===== config.mk =====
export PLATFORM = ihp-sg13g2
export DESIGN_NAME = cpu_run_ctrl_flat
export DESIGN_NICKNAME = d
export VERILOG_FILES = /design/src/rtl/cpu_run_ctrl_if.sv /design/src/rtl/cpu_run_ctrl.sv /design/src/flat_wrapper.sv
export SDC_FILE = /design/constraint.sdc
export NUM_CORES = 1
export LEC_CHECK = 0
export BUFFER_PORTS_ARGS = -buffer_cell sg13g2_buf_1
export CAP_MARGIN = 10
export CORE_MARGIN = 25
export CORE_UTILIZATION = 39
export CTS_CLUSTER_DIAMETER = 30
export DETAILED_ROUTE_END_ITERATION = 8
export HOLD_SLACK_MARGIN = 0.05
export PLACE_DENSITY_LB_ADDON = 0.15
export SLEW_MARGIN = 5
export SYNTH_ARGS = -nofsm -noshare
export SYNTH_HDL_FRONTEND = slang
export SYNTH_SLANG_ARGS = --single-unit

===== constraint.sdc =====
create_clock -name clk -period 2 [get_ports clk]
set_input_delay 0.1 -clock clk [delete_from_list [all_inputs] [get_ports clk]]
set_output_delay 0.1 -clock clk [all_outputs]
set_load 0.02 [all_outputs]

===== src/rtl/cpu_run_ctrl_if.sv =====
// IO bus and host handshake bundle between the CPU core / host and cpu_run_ctrl.
// The master modport is the CPU/host side; the slave modport is the controller.
interface cpu_run_ctrl_if;
    logic [7:0]  io_addr;
    logic [31:0] io_dout;
    logic        io_we;
    logic [31:0] io_din;
    logic        in_vld;
    logic [31:0] in_data;
    logic        out_vld;
    logic [31:0] out_data;
    logic        out_ack;

    modport master (
        output io_addr, io_dout, io_we, in_vld, in_data, out_ack,
        input  io_din, out_vld, out_data
    );

    modport slave (
        input  io_addr, io_dout, io_we, in_vld, in_data, out_ack,
        output io_din, out_vld, out_data
    );
endinterface


===== src/rtl/cpu_run_ctrl.sv =====
// Run/step/breakpoint sequencer producing the CPU clock-enable, plus the IO-bus
// slave holding LED, host input buffer, host output word and executed-cycle counter.
module cpu_run_ctrl #(
    parameter int unsigned LED_W = 16,
    parameter int unsigned CNT_W = 32
) (
    input  logic               clk,
    input  logic               rst,
    input  logic               run,
    input  logic               step,
    input  logic               brk_en,
    input  logic [31:0]        brk_pc,
    input  logic [31:0]        pc,
    output logic               cpu_en,
    output logic               halted,
    output logic               brk_hit,
    cpu_run_ctrl_if.slave      bus,
    output logic [LED_W-1:0]   led
);
    typedef enum logic [1:0] {
        S_HALT,
        S_RUN,
        S_STEP,
        S_BREAK
    } state_t;

    state_t           state;
    logic             first;
    logic             step_q;
    logic             step_rise;
    logic             hit;
    logic             wr_en;
    logic             in_full;
    logic [31:0]      in_buf;
    logic [CNT_W-1:0] cnt;

    assign step_rise = step & ~step_q;
    // first suppresses the match on the cycle RUN is entered, so a resume at brk_pc proceeds
    assign hit       = (state == S_RUN) & brk_en & (pc == brk_pc) & ~first;
    assign wr_en     = bus.io_we & cpu_en;

    always_comb begin
        case (state)
            S_RUN:   cpu_en = ~hit;
            S_STEP:  cpu_en = 1'b1;
            default: cpu_en = 1'b0;
        endcase
    end

    always_ff @(posedge clk or negedge rst) begin
        if (!rst) begin
            state   <= S_HALT;
            halted  <= 1'b1;
            brk_hit <= 1'b0;
            first   <= 1'b0;
            step_q  <= 1'b0;
        end else begin
            step_q <= step;
            case (state)
                S_HALT: begin
                    if (run) begin
                        state  <= S_RUN;
                        first  <= 1'b1;
                        halted <= 1'b0;
                    end else if (step_rise) begin
                        state  <= S_STEP;
                        halted <= 1'b0;
                    end
                end
                S_RUN: begin
                    first <= 1'b0;
                    if (hit) begin
                        state   <= S_BREAK;
                        halted  <= 1'b1;
                        brk_hit <= 1'b1;
                    end else if (!run) begin
                        state  <= S_HALT;
                        halted <= 1'b1;
                    end
                end
                S_STEP: begin
                    state  <= S_HALT;
                    halted <= 1'b1;
                end
                S_BREAK: begin
                    if (!run) begin
                        state   <= S_HALT;
                        brk_hit <= 1'b0;
                    end else if (step_rise) begin
                        state   <= S_STEP;
                        halted  <= 1'b0;
                        brk_hit <= 1'b0;
                    end
                end
                default: begin
                    state   <= S_HALT;
                    halted  <= 1'b1;
                    brk_hit <= 1'b0;
                end
            endcase
        end
    end

    always_ff @(posedge clk or negedge rst) begin
        if (!rst) begin
            led          <= '0;
            bus.out_vld  <= 1'b0;
            bus.out_data <= '0;
            in_buf       <= '0;
            in_full      <= 1'b0;
            cnt          <= '0;
        end else begin
            if (wr_en && bus.io_addr == 8'h00) led <= bus.io_dout[LED_W-1:0];
            // a new output write beats a simultaneous host acknowledge
            if (wr_en && bus.io_addr == 8'h10) begin
                bus.out_data <= bus.io_dout;
                bus.out_vld  <= 1'b1;
            end else if (bus.out_ack) begin
                bus.out_vld <= 1'b0;
            end
            if (bus.in_vld) begin
                in_buf  <= bus.in_data;
                in_full <= 1'b1;
            end else if (cpu_en && bus.io_addr == 8'h08) begin
                in_full <= 1'b0;
            end
            if (cpu_en) cnt <= cnt + CNT_W'(1);
        end
    end

    always_comb begin
        case (bus.io_addr)
            8'h00:   bus.io_din = 32'(led);
            8'h04:   bus.io_din = {31'b0, in_full};
            8'h08:   bus.io_din = in_buf;
            8'h0C:   bus.io_din = {31'b0, ~bus.out_vld};
            8'h10:   bus.io_din = bus.out_data;
            8'h14:   bus.io_din = 32'(cnt);
            default: bus.io_din = '0;
        endcase
    end
endmodule


===== src/flat_wrapper.sv =====
// flat-port wrapper written by rule: the top's interface ports become plain ports
module cpu_run_ctrl_flat 
#(
    parameter int unsigned LED_W = 16,
    parameter int unsigned CNT_W = 32
)
  (clk, rst, run, step, brk_en, brk_pc, pc, cpu_en, halted, brk_hit, led, bus_io_addr, bus_io_dout, bus_io_we, bus_in_vld, bus_in_data, bus_out_ack, bus_io_din, bus_out_vld, bus_out_data);
  cpu_run_ctrl_if bus_i ();
  input  logic clk;
  input  logic rst;
  input  logic run;
  input  logic step;
  input  logic brk_en;
  input  logic [31:0] brk_pc;
  input  logic [31:0] pc;
  output logic cpu_en;
  output logic halted;
  output logic brk_hit;
  output logic [LED_W-1:0] led;
  input wire logic [$bits(bus_i.io_addr)-1:0] bus_io_addr;
  input wire logic [$bits(bus_i.io_dout)-1:0] bus_io_dout;
  input wire logic [$bits(bus_i.io_we)-1:0] bus_io_we;
  input wire logic [$bits(bus_i.in_vld)-1:0] bus_in_vld;
  input wire logic [$bits(bus_i.in_data)-1:0] bus_in_data;
  input wire logic [$bits(bus_i.out_ack)-1:0] bus_out_ack;
  output wire logic [$bits(bus_i.io_din)-1:0] bus_io_din;
  output wire logic [$bits(bus_i.out_vld)-1:0] bus_out_vld;
  output wire logic [$bits(bus_i.out_data)-1:0] bus_out_data;
  assign bus_i.io_addr = bus_io_addr;
  assign bus_i.io_dout = bus_io_dout;
  assign bus_i.io_we = bus_io_we;
  assign bus_i.in_vld = bus_in_vld;
  assign bus_i.in_data = bus_in_data;
  assign bus_i.out_ack = bus_out_ack;
  assign bus_io_din = bus_i.io_din;
  assign bus_out_vld = bus_i.out_vld;
  assign bus_out_data = bus_i.out_data;
  cpu_run_ctrl #(.LED_W(LED_W), .CNT_W(CNT_W)) u_core (.clk(clk), .rst(rst), .run(run), .step(step), .brk_en(brk_en), .brk_pc(brk_pc), .pc(pc), .cpu_en(cpu_en), .halted(halted), .brk_hit(brk_hit), .bus(bus_i), .led(led));
endmodule

* Yosys cells after proc, flatten, opt, wreduce, memory -nomap -nowiden *
Cells that the tools add are included.
W data, S select, Z words.

storage, ports and cells
  output and inout bits = 84
  logic and storage cells = 71
  flip-flop bits (word level) = 120

cells by class
  bitwise logic cells = 9
  muxes and demuxes = 24
  reductions and logical operators = 12
  eq/ne operators = 14
  $add $sub $neg = 1

operator list
  cell                     count
  $pmux W32 S6             1
  $add A32 B1 Y32 const B  1
  $eq A32 B32 Y1           1
  $eq A8 B4 Y1 const B     2
  $eq A8 B5 Y1 const B     2
  $mux W1                  13
  $mux W2                  5
  $eq A8 B3 Y1 const B     1
  $logic_not A8 Y1         1
  $pmux W2 S4              1
  $reduce_bool A2 Y1       4
  $ne A3 B2 Y1 const B     2
  $pmux W1 S2              3
  $and A1 B1 Y1            5
  $eq A2 B2 Y1 const B     2
  $ne A2 B2 Y1 const B     2
  $not A1 Y1               4
  $pmux W1 S4              1
  $reduce_and A2 Y1        2
  $logic_and A1 B1 Y1      3
  $reduce_and A3 Y1        1
  $eq A2 B1 Y1 const B     1
  $logic_not A2 Y1         1
  $ne A2 B1 Y1 const B     1

* Longest topological paths before layout *
Gate-level depths: netlist of the first run.

  depth after elaboration = 9
  depth in mapped cells = 11

* Worst setup path before layout of the first run *
OpenSTA, ideal clock, no wires.

  path kind = register to register
  start point = register u_core.state[0]
  end point = register, netlist name u_core.bus.out_data[10]
  path slack = 0.433 ns
  library setup time = 0.122 ns
  arrival time = 1.445 ns
  period minus slack after synthesis = 1.567 ns
  stages on the path, launching flop included = 12
  cells stage by stage = dfrbpq_1 -> buf_8 -> nor2b_2 -> nand4_1 -> nor4_2 -> nand4_1 -> buf_4 -> a21oi_2 -> nand3b_1 -> buf_8 -> buf_16 -> mux2_1

between the ends
  longest elaborated chain between the ends = 8
  elaborated cells on any way between the ends = 9
  those cells by class = 2 x eq/ne; 1 x mux; 5 x bitwise; 1 x reduce/logical

RTL lines
  what                        line                                    text
  from (decl)                 cpu_run_ctrl.sv:27                      state_t state;
  from (signal assigned)      cpu_run_ctrl.sv:52                      state <= S_HALT;
  from (signal assigned)      cpu_run_ctrl.sv:62                      state <= S_RUN;
  from (signal assigned)      cpu_run_ctrl.sv:66                      state <= S_STEP;
  $eq A2 B1 Y1                cpu_run_ctrl.sv:39, cpu_run_ctrl.sv:43
  $and A1 B1 Y1 (3 in a row)  cpu_run_ctrl.sv:39                      assign hit = (state == S_RUN) & brk_en & (pc == brk_pc) & ~first;
  $not A1 Y1                  cpu_run_ctrl.sv:44                      S_RUN: cpu_en = ~hit;
  $pmux W1 S2 (*)             cpu_run_ctrl.sv:43                      case (state)
  $and A1 B1 Y1 (*)           cpu_run_ctrl.sv:40                      assign wr_en = bus.io_we & cpu_en;
  $logic_and A1 B1 Y1 (*)     cpu_run_ctrl.sv:115                     if (wr_en && bus.io_addr == 8'h10) begin

Mark *: on every way between the ends. The rest lies on a longest branch, timed or not.
A chain may end at the register's enable or synchronous reset.

* Worst setup path in the final report of the first run *
  start point = register u_core.state[0]
  end point = register, netlist name u_core.bus.out_data[25]

between the ends
  longest elaborated chain between the ends = 8
  elaborated cells on any way between the ends = 9
  those cells by class = 2 x eq/ne; 1 x mux; 5 x bitwise; 1 x reduce/logical

RTL lines
  what                        line
  $eq A2 B1 Y1                cpu_run_ctrl.sv:39, cpu_run_ctrl.sv:43
  $and A1 B1 Y1 (3 in a row)  cpu_run_ctrl.sv:39
  $not A1 Y1                  cpu_run_ctrl.sv:44
  $pmux W1 S2 (*)             cpu_run_ctrl.sv:43
  $and A1 B1 Y1 (*)           cpu_run_ctrl.sv:40
  $logic_and A1 B1 Y1 (*)     cpu_run_ctrl.sv:115

Marks and branches as above.

==> impl_summary.md, run 1 <==
Floorplan
The initial utilization of the core area, before any placement, comes to 0.399. The top-level port count is 228. The floorplan has 44 rows. The region available for standard cell placement spans 28100 sq um.

The die area is 48200 sq um. The die is 220 um tall. Across the placement rows, the number of tap cells is 0. Measured along the x axis, the die boundary spans 220 um.

Timing
The final clock period utilization by the worst path is 0.881. Derived from the worst setup path, the maximum achievable clock frequency is 0.567 GHz. Setup repair after global routing left no endpoint under its margin.

The final period demand of the worst path is 1760 ps. The post-route setup TNS is 0 ps. For the pin with the worst max-slew slack, the measured transition is 315 ps. The number of setup violations in the final report is 0. The max-slew violation total from the final report is 0. The worst hold slack is 125 ps. The normalized max-slew margin is 0.874. The number of hold violations in the final report came to 0. The max-fanout violation count is 1. Clock skew on the completed layout was measured at 21.7 ps.

Synthesis
Counting every net in the synthesized netlist gives 685. Counting every instance in the synthesized netlist gives 541. A synthesized cell averages 20.7 sq um. Of all cell types, the one taking the most synthesized area is dfrbpq_1. After synthesis the netlist holds a flip-flop and latch count of 120. The share of the synthesized area in the top cell type is 0.524. Sorting the synthesized cells by area gives the leading types as dfrbpq_1 52%, mux2_1 18%, xnor2_1 6.5%. The most used flip-flop cell after synthesis is dfrbpq_1. For this run, the number of Yosys warnings is 1.

The cell with the most instances after synthesis is dfrbpq_1. After synthesis the cells add up to 11200 sq um. After synthesis, the most frequently instantiated cells are 120 x dfrbpq_1, 112 x mux2_1, 50 x xnor2_1. The number of library cell types mapped by synthesis is 33.

The sequential-to-total area share from yosys stat is 0.524.

CTS
The clock tree root driver cell is buf_8. The longest clock path from root to sink contains 3 buffers. The clock transition at the register clock pins on the worst setup and hold paths after CTS is 20 ps. The number of clock buffers inserted by TritonCTS is 49. The number of H-tree levels is 5.

The clock drives 120 sinks. TritonCTS built the clock tree. At the later pin of the worst-skew pair, clock insertion delay measures 380 ps.

Global routing
The total global routing overflow is 0. The via count of the first global-routing pass is 5904. Entering global routing, the biggest net connects 17 pins. The number of antenna violations at the first check in global routing was 0.

The wire length of the first global-routing pass is 43700 um. In the global route stage, overall resource usage came out at 0.0813.

Worst setup path
The startpoint identified for the worst register-to-register timing path is u_core.state[0]$_DFFE_PN0P_. The depth of the most critical reg-to-reg path is 9. STA classifies the critical path startpoint as a flip-flop. The launch point of the worst path is u_core.state[0]$_DFFE_PN0P_. The largest fanout on the critical path is 7. The worst setup slack for register-to-register paths is 240 ps. For the worst setup path, the data required time is 2240 ps. The critical path capture point type is a flip-flop. The critical register-to-register path endpoint is u_core.bus.out_data[25]$_DFFE_PN0P_. Data on the critical path arrives at its endpoint at 2010 ps. The critical path in this run is classified as flip-flop to flip-flop.

The endpoint of the worst setup timing path is u_core.bus.out_data[25]$_DFFE_PN0P_.

Cells and area
For this run, the number of standard cells in the final layout without fillers is 928. The filler cell count in the final layout is 1484. The number of antenna diodes in the final layout is 0.

The final standard cell utilization of the core is 0.555. The total number of nets in the final design is 1066. Compared with the post-synthesis result, the final layout area differs by 39.2%. The design area is 15600 sq um. Of the cells placed in the final design, the portion with a size suffix greater than 1 is 0.0668.

Placement
The global placement routability congestion is 0.629. The half-perimeter wire length after placement is 23300 um. During placement, the flow inserted port buffers numbering 227. The number of placed instances with taps included is 800. The area after detailed placement is 12900 sq um.

Run status
The run finished, with violations left. The checks that failed: max-fanout violations.

Power and ir drop
In this run the power density over the cells is 476 nW/um^2. The analysis attributes to cell leakage a power of 903 nW. The largest vdd supply drop is 0.00427 V.

Routing
The first routing iteration left 204 violations. The first-pass iteration count of the detailed router is 4. In the routed design, unresolved DRC markers number 0. The total wire length after detailed routing is 29500 um. The detail route stage leaves a number of antenna-violating nets equal to 0. The number of vias per cell is 5.77.

The per-cell routed wire length is 31.8 um. For this block, the via count after detailed routing is 5352.

Flow run
The max-cap check violation count is 0.

Hold path
The tightest min-delay check is of the input port to flip-flop type.
[report_power, final]
group	internal (W)	switching, W	total [W]
Sequential	0.00344	0.0000951	0.00354
Combinational	0.000312	0.000268	0.000580
Clock	0.00238	0.000935	0.00331
Total	0.00613	0.00130	0.00743
[final cells by class]
| class | instances | area, sq um | share of cell area |
|---|---|---|---|
| clock inverter | 8 | 43.5 | 0.00279 |
| inverter | 38 | 207 | 0.0133 |
| timing repair buffer | 366 | 3290 | 0.211 |
| sequential | 120 | 5880 | 0.377 |
| clock buffer | 49 | 1500 | 0.0964 |
| multi-input combinational | 347 | 4680 | 0.300 |
[critical path, cell delays in order, from the launching register on]
cell and delay (ps):
dfrbpq_1 240, nor2b_2 160, nand4_1 150, nor4_2 150
nand4_1 170, a21oi_2 130, nand3b_1 120, buf_4 150
buf_2 160, mux2_1 190
[layer usage]
layer | GRT usage | vias up | routed length (um)
Metal1 | - | 2767 | -
Metal2 | 0.198 | 2498 | 15300
Metal3 | 0.133 | 84 | 13600
Metal4 | 0.00164 | 3 | 551
Metal5 | 0 | - | 16
[worst min-delay path by stage]
stage | depth (start not counted) | endpoint | start
after CTS | 2 | u_core.in_buf[18]$_DFFE_PN0P_ | bus_in_vld
after detailed placement | 1 | u_core.step_q$_DFF_PN0_ | step
after floorplan | 0 | u_core.step_q$_DFF_PN0_ | step
final | 2 | u_core.in_buf[18]$_DFFE_PN0P_ | bus_in_vld
after global placement | 1 | u_core.step_q$_DFF_PN0_ | step
after global routing | 2 | u_core.in_buf[18]$_DFFE_PN0P_ | bus_in_vld
[cell families (layout without fill, tap and decap cells)]
group | after synthesis | in the layout | synth area share
AOI/OAI and AO/OA | 61 | 61 | 0.0605
xor gates and xnor gates | 64 | 64 | 0.0829
buffers and inverters | 74 | 461 | 0.0580
DFF | 120 | 120 | 0.524
muxes | 113 | 113 | 0.185
and+or+nand+nor | 109 | 109 | 0.0895
[cell usage in the layout, fill, tap and decap left out, types with 3 or more instances in the layout]
cell type	n
buf_1	290
dfrbpq_1	120
mux2_1	112
dlygate4sd3_1	67
xnor2_1	50
inv_1	46
buf_8	33
nand2_1	29
a21oi_1	22
a22oi_1	17
nor3_1	16
buf_16	16
a221oi_1	15
xor2_1	14
nand4_1	13
nor4_1	11
nor2_1	10
nand3_1	7
buf_2	7
nor2b_1	6
nand2b_1	5
o21ai_1	4
and2_1	3
[through the flow]
stage | setup WS (ps) | power, W
global placement | 278 | 0.00405
global route | 7.64 | 0.00768
floorplan | 433 | 0.00383
detailed placement | 179 | 0.00406
CTS | 158 | 0.00746
finish | 238 | 0.00743
[flip-flops by register name, summed over array words and instances, names as in the netlist]
signal,flops
u_core.cnt,32
u_core.in_full,1
u_core.led,16
u_core.first,1
u_core.halted,1
u_core.step_q,1
u_core.state,2
u_core.bus.out_vld,1
u_core.bus.out_data,32
u_core.in_buf,32
u_core.brk_hit,1
[timing repair]
| item | CTS | global route |
|---|---|---|
| gates resized for setup | 0 | 0 |
| endpoints found under the setup margin | 0 | 20 |
| hold buffers | 67 | 0 |
| setup buffers | 0 | 4 |
| hold endpoints to repair | 85 | 0 |
No activity file was read; power rests on OpenSTA's default activity.
==> run 2: changes to the inputs <==
- CTS_BUF_LIST: unset -> sg13g2_buf_2
==> impl_summary.md, run 2 (synthesis results as in run 1) <==
Timing
The setup skew after layout was 21.6 ps (was 21.7 ps). The final clock period utilization by the worst path came to 0.879 (was 0.881). The post-route setup TNS is 0 ps (unchanged).

The max-slew violation total from the final report is 0 (unchanged). The number of setup violations in the final report is 0 (unchanged). The highest attainable clock frequency came to 0.569 GHz (was 0.567 GHz).

Setup repair after global routing missed its margin: no (unchanged). The max-fanout violation count is 1 (unchanged). The final period demand of the worst path is 1760 ps (about the same). The final critical-path setup slack is 242 ps (was 238 ps). The transition time at the pin with the least slew margin came to 333 ps (was 315 ps).

The number of hold violations in the final report is 0 (unchanged). The normalized max-slew margin was 0.867 (was 0.874).

Cells and area
The antenna diode count came to 0 (unchanged). The footprint of the multi-input gates came to 4680 sq um (unchanged). Leading cell types in the layout, fill and taps excluded: 289 x buf_1, 120 x dfrbpq_1, 112 x mux2_1, 68 x dlygate4sd3_1, 56 x buf_2 (was 290 x buf_1, 120 x dfrbpq_1, 112 x mux2_1, 67 x dlygate4sd3_1, 50 x xnor2_1). The most frequent standard cell in the layout excluding fill and tap cells is buf_1 (unchanged).

The combined flip-flop and latch cell area came to 5880 sq um (unchanged). Registers with the highest flip-flop counts: u_core.bus.out_data: 32 flops, u_core.cnt: 32 flops, u_core.in_buf: 32 flops (unchanged). The total number of nets in the final design is 1066 (unchanged). The layout cell share with drive strength beyond 1 was 0.0668 (unchanged). The design area is 14600 sq um (was 15600 sq um).

The filler cell count in the final layout came to 1582 (was 1484). The post-synthesis to final-layout area growth is 29.8% (was 39.2%).

Worst setup path
The critical path capture point type is a flip-flop (unchanged). Critical-path cell list: nor2b_2 -> nand4_1 -> nor4_2 -> nand4_1 -> a21oi_2 -> nand3b_1 -> buf_4 -> buf_2 -> mux2_1 (unchanged). The kind of critical path is flip-flop to flip-flop (unchanged). The largest incremental delay on the critical path is 250 ps (was 240 ps). The top cell family by delay on the critical path is simple AND/OR/NAND/NOR gates (unchanged).

The largest fanout on the critical path came to 7 (unchanged). The critical path's slowest cell is dfrbpq_1 (unchanged). The worst path required time is 2300 ps (was 2240 ps). The most repeated library cell on the critical path is nand4_1 (unchanged). The combined buffer and inverter count along the critical path is 2 (unchanged). The critical path arrival was 2050 ps (was 2010 ps). The kind of launch point of the worst setup path is a flip-flop (unchanged).

Flow run
The max-cap check violation count is 0 (unchanged).

CTS
The clock insertion delay at the later pin of the skew report is 430 ps (was 380 ps). The count of instances resized after the clock tree is built is 0 (unchanged). The number of H-tree levels came to 5 (unchanged). The number of sinks driven by the clock tree is 120 (unchanged). The clock tree root driver cell is buf_2 (was buf_8).

The buffer levels on the longest clock path is 3 (unchanged). The TritonCTS clock tree was done (unchanged). The clock transition at the register clock pins on the worst setup and hold paths after CTS is 60 ps (was 20 ps). The number of clock buffers inserted by TritonCTS came to 49 (unchanged).

Placement
The global placement routability congestion is 0.629 (unchanged). The area after detailed placement was 12900 sq um (unchanged). The half-perimeter wire length after placement is 23300 um (unchanged). The setup slack at placement is 179 ps (unchanged). The number of buffers inserted by port buffering is 227 (unchanged).

Routing
The remaining routing DRC violations is 0 (unchanged). The via count is 5331 (was 5352). The per-cell routed wire length is 31.4 um (was 31.8 um). The total wire length after detailed routing is 29200 um (was 29500 um). The final antenna-violating net count is 0 (unchanged).

The initial detailed-routing violation count is 230 (was 204). The number of vias per cell is 5.74 (was 5.77). The first-pass iteration count of the detailed router is 6 (was 4).

Floorplan
The core outline area is 28100 sq um (unchanged). The top-level port count is 228 (unchanged). The die span in y is 220 um (unchanged). The die area came to 48200 sq um (unchanged).

The count of inserted tapcells was 0 (unchanged). The floorplan die width is 220 um (unchanged). The initial core utilization is 0.399 (unchanged). The site row count came to 44 (unchanged).

Global routing
The largest net degree at the start of global routing came to 17 (unchanged). The wire length of the first global-routing pass came to 43100 um (was 43700 um). The via count of the first global-routing pass is 5904 (unchanged). The total global routing overflow is 0 (unchanged).

The global router's overall resource usage is 0.0798 (was 0.0813). The number of antenna violations at the first check in global routing was 0 (unchanged).

Power and ir drop
The static leakage came to 929 nW (was 903 nW). The largest vdd supply drop is 0.00349 V (was 0.00427 V). The total power per unit cell area came to 358 nW/um^2 (was 476 nW/um^2). The post-layout total power is 0.00521 W (was 0.00743 W).

Run status
Status: finished, violations left (unchanged). Failing checks: max-fanout violations (unchanged).

Hold path
The worst min-delay path category is input port to flip-flop (unchanged).
-- run 2: cell count changes in the layout (fill, tap and decap cells not counted) --
cell           before  now
dlygate4sd3_1      67   68
buf_8              33    0
buf_2               7   56
buf_16             16    0
buf_1             290  289
-- run 2: stage by stage --
step	hold WS (ps)	util	cells
2_1_floorplan	132	-	541
3_3_place_gp	203	0.460	800
3_5_place_dp	200	0.460	800
4_1_cts	51.4	0.517	924
5_1_grt	76.3	0.518	928
6_report	104	0.518	928
-- run 2: worst paths after layout --
path | from | slack [ps] | depth (start not counted) | end
worst max-delay path | u_core.state[0]$_DFFE_PN0P_ | 240 | 9 | u_core.bus.out_data[25]$_DFFE_PN0P_
worst min-delay path | brk_en | 100 | 6 | u_core.state[0]$_DFFE_PN0P_
worst max register to register | u_core.state[0]$_DFFE_PN0P_ | 240 | 9 | u_core.bus.out_data[25]$_DFFE_PN0P_
worst min register to register | u_core.cnt[31]$_DFFE_PN0P_ | 290 | 1 | u_core.cnt[31]$_DFFE_PN0P_
max in group asynchronous | rst | 1390 | 3 | u_core.bus.out_data[25]$_DFFE_PN0P_
min in group asynchronous | rst | 130 | 2 | u_core.in_buf[6]$_DFFE_PN0P_
-- run 2: final cells by class --
type / instances / area share
Clock buffer: 49 / 0.0305
Clock inverter: 8 / 0.00299
Inverter: 38 / 0.0142
Multi-Input combinational cell: 347 / 0.322
Sequential cell: 120 / 0.404
Timing Repair Buffer: 366 / 0.227
-- run 2: what timing repair did --
item                       in CTS  in global routing
hold buffers                   67                  1
setup endpoints to repair       0                 18
setup buffers                   0                  3
hold endpoints to repair       86                  3
-- run 2: worst min-delay path, cell delays in order --
cell and delay, ps:
buf_1 50, nand4_1 50, nor4_2 40, nand4_1 60, buf_1 120, nand2_1 70
-- run 2: where the power goes --
group,switching [W],internal [W]
clock network,0.000622,0.000491
registers,0.0000956,0.00342
logic,0.000268,0.000312
-- run 2: per-layer routing --
metal	wire, um	global-route usage
Metal2	15100	0.191
Metal3	13700	0.132
Metal5	13	0
Metal4	344	0.00164
==> run 3: changes to the inputs <==
--- a/config.mk
+++ b/config.mk
@@ -15,5 +15,5 @@
 export HOLD_SLACK_MARGIN = 0.05
 export PLACE_DENSITY_LB_ADDON = 0.15
-export SLEW_MARGIN = 5
+export SLEW_MARGIN = 20
 export SYNTH_ARGS = -nofsm -noshare
 export SYNTH_HDL_FRONTEND = slang
==> constraint.sdc (replaced) <==
create_clock -name clk -period 2 [get_ports clk]
set_input_delay 0.3 -clock clk [delete_from_list [all_inputs] [get_ports clk]]
set_output_delay 0.3 -clock clk [all_outputs]
set_load 0.02 [all_outputs]
==> impl_summary.md, run 3 (synthesis results as in run 1) <==
Floorplan
The count of inserted tapcells is 0 (unchanged). The top-level port count was 228 (unchanged). The site row count was 44 (unchanged).

The die span in y was 220 um (unchanged). The initial core utilization is 0.399 (unchanged). The floorplan die width was 220 um (unchanged).

The die area is 48200 sq um (unchanged). The core outline area is 28100 sq um (unchanged).

Power and ir drop
The static leakage is 930 nW (was 929 nW). The reported net switching power is 0.000995 W (was 0.000985 W). The clock network power share is 0.215 (was 0.214).

The largest vdd supply drop came to 0.00435 V (was 0.00349 V). The share of total power consumed by net switching is 0.190 (was 0.189). The internal power consumption is 0.00423 W (about the same). The relative contribution of combinational cells to total power is 0.112 (was 0.111).

The total power per unit cell area is 356 nW/um^2 (was 358 nW/um^2). The sequential share of power is 0.672 (was 0.675).

Flow run
The max-cap check violation count was 0 (unchanged).

Placement
The global placement routability congestion is 0.631 (was 0.629). The number of buffers inserted by port buffering came to 227 (unchanged). The setup slack at placement came to 54.1 ps (was 179 ps).

The number of placed instances with taps included is 803 (was 800). The half-perimeter wire length after placement is 22900 um (was 23300 um).

Cells and area
The total number of nets in the final design was 1066 (unchanged). The most frequent standard cell in the layout excluding fill and tap cells is buf_1 (unchanged). The layout cell share with drive strength beyond 1 came to 0.0894 (was 0.0668). Leading cell types in the layout, fill and taps excluded: 271 x buf_1, 119 x dfrbpq_1, 112 x mux2_1, 67 x buf_2, 66 x dlygate4sd3_1 (was 289 x buf_1, 120 x dfrbpq_1, 112 x mux2_1, 68 x dlygate4sd3_1, 56 x buf_2). The final standard cell utilization of the core is 0.522 (was 0.518). The antenna diode count came to 0 (unchanged). The filler cell count in the final layout is 1566 (was 1582). The post-synthesis to final-layout area growth is 30.9% (was 29.8%). The number of cells in the finished layout apart from fillers is 928 (unchanged). Registers with the highest flip-flop counts: u_core.bus.out_data: 32 flops, u_core.cnt: 32 flops, u_core.in_buf: 32 flops (unchanged).

Timing
The post-route setup TNS is 0 ps (unchanged). The number of setup violations in the final report is 0 (unchanged). The max-slew violation total from the final report is 0 (unchanged).

The final period demand of the worst path is 1820 ps (was 1760 ps). The number of hold violations in the final report is 0 (unchanged). The final clock period utilization by the worst path came to 0.909 (was 0.879). The transition time at the pin with the least slew margin is 409 ps (was 333 ps).

The normalized max-slew margin was 0.837 (was 0.867). The final critical-path setup slack is 182 ps (was 242 ps). The max-fanout violation count is 1 (unchanged). Setup repair after global routing missed its margin: no (unchanged). The setup skew after layout is 15.9 ps (was 21.6 ps).

The highest attainable clock frequency is 0.550 GHz (was 0.569 GHz). The worst hold slack is 121 ps (was 104 ps).

Routing
The remaining routing DRC violations is 0 (unchanged). The via count came to 5298 (was 5331). The final antenna-violating net count was 0 (unchanged).

The initial detailed-routing violation count is 218 (was 230). The number of vias per cell was 5.71 (was 5.74). The total wire length after detailed routing is 28900 um (was 29200 um). The per-cell routed wire length came to 31.1 um (was 31.4 um). The first-pass iteration count of the detailed router came to 4 (was 6).

Worst setup path
The kind of critical path is input port to output port (was flip-flop to flip-flop). The worst setup slack for register-to-register paths is 290 ps (was 240 ps). The kind of launch point of the worst setup path is an input port (was flip-flop). The largest fanout on the critical path is 8 (was 7). The critical path capture point type is an output port (was flip-flop). Critical-path cell list: buf_1 -> nor4_1 -> nor2b_1 -> nor2b_1 -> and2_1 -> buf_2 -> a22oi_1 -> inv_1 -> buf_1 (was nor2b_2 -> nand4_1 -> nor4_2 -> nand4_1 -> a21oi_2 -> nand3b_1 -> buf_4 -> buf_2 -> mux2_1). The critical path arrival was 1520 ps (was 2050 ps). The largest incremental delay on the critical path is 250 ps (about the same). The critical path's slowest cell is and2_1 (was dfrbpq_1).

The worst path required time is 1700 ps (was 2300 ps).

Global routing
The total global routing overflow is 0 (unchanged). The global router's overall resource usage is 0.0786 (was 0.0798). The global routing Metal3 resource utilization is 0.133 (was 0.132). The via count of the first global-routing pass is 5888 (was 5904). The Metal2 track demand over resource was 0.186 (was 0.191). The wire length of the first global-routing pass is 42500 um (was 43100 um). The Metal4 capacity usage during global routing came to 0.000730 (was 0.00164). The number of antenna violations at the first check in global routing is 0 (unchanged). The most utilized layer in the global route result is Metal2 (unchanged). The largest net degree at the start of global routing is 17 (unchanged).

CTS
The buffer levels on the longest clock path is 3 (unchanged). The number of clock buffers inserted by TritonCTS is 49 (unchanged). The clock tree root driver cell is buf_2 (unchanged). The TritonCTS clock tree is done (unchanged). The number of H-tree levels is 5 (unchanged). The clock transition at the register clock pins on the worst setup and hold paths after CTS was 50 ps (was 60 ps).

The clock insertion delay at the later pin of the skew report is 440 ps (was 430 ps). The number of sinks driven by the clock tree is 120 (unchanged).

Run status
Status: finished, violations left (unchanged). Failing checks: max-fanout violations (unchanged).

Hold path
The worst min-delay path category is input port to flip-flop (unchanged).
-- run 3: changes by cell type in the layout (fill, tap and decap cells not counted), sizes merged --
cell	change
buf	+2
dlygate4sd3	-2
-- run 3: worst max-delay path, delay by kind of cell --
kind / cells / cell delay (ps)
and+or+nand+nor: 4 / 710
buffers and inverters: 4 / 410
AOI/OAI and AO/OA: 1 / 90
-- run 3: cell type report --
type / instances / area [sq um] / share of cell area
clock buffers: 49 / 445 / 0.0303
inverters: 38 / 207 / 0.0141
repair buffers: 366 / 3410 / 0.233
clock inverters: 8 / 43.5 / 0.00297
multi-input cells: 347 / 4680 / 0.319
flip-flops and latches: 120 / 5880 / 0.401
-- run 3: per-stage QoR --
step / power (W) / instance area [sq um]
after floorplan: 0.00383 / 11200
after global placement: 0.00405 / 13100
after detailed placement: 0.00407 / 13100
after CTS: 0.00524 / 14500
after global routing: 0.00544 / 14700
final: 0.00523 / 14700
-- run 3: repair_timing --
item | 4_1_cts | 5_1_grt
endpoints found under the setup margin | 1 | 1
setup buffers | 1 | 1
endpoints found under the hold margin | 59 | 18
gates resized for setup | 0 | 1
hold buffers | 55 | 11
pin swaps | 0 | 1
-- run 3: path summary, 6_finish.rpt --
kind                                              from  cells after the start                             endpoint
min in group asynchronous                          rst                      2        u_core.in_buf[18]$_DFFE_PN0P_
setup reg to reg           u_core.state[0]$_DFFE_PN0P_                     10  u_core.bus.out_data[24]$_DFFE_PN0P_
max in group asynchronous                          rst                      4  u_core.bus.out_data[27]$_DFFE_PN0P_
setup / recovery                        bus_io_addr[7]                      9                       bus_io_din[28]
hold / removal                                     run                      3          u_core.state[0]$_DFFE_PN0P_
hold reg to reg               u_core.first$_DFFE_PN0P_                      2             u_core.first$_DFFE_PN0P_
-- run 3: power by group through the flow --
stage                     logic (W)  registers (W)  clock network [W]
after floorplan            0.000291        0.00354                  0
after global placement     0.000496        0.00356                  0
after detailed placement   0.000505        0.00356                  0
after CTS                  0.000576        0.00352            0.00114
after global routing       0.000644        0.00353            0.00127
final                      0.000586        0.00352            0.00113
-- run 3: metal layers --
layer | vias to the layer above | wire, um
Metal5 | - | 0
Metal4 | 0 | 249
Metal3 | 53 | 13600
Metal2 | 2488 | 15000
Metal1 | 2757 | -
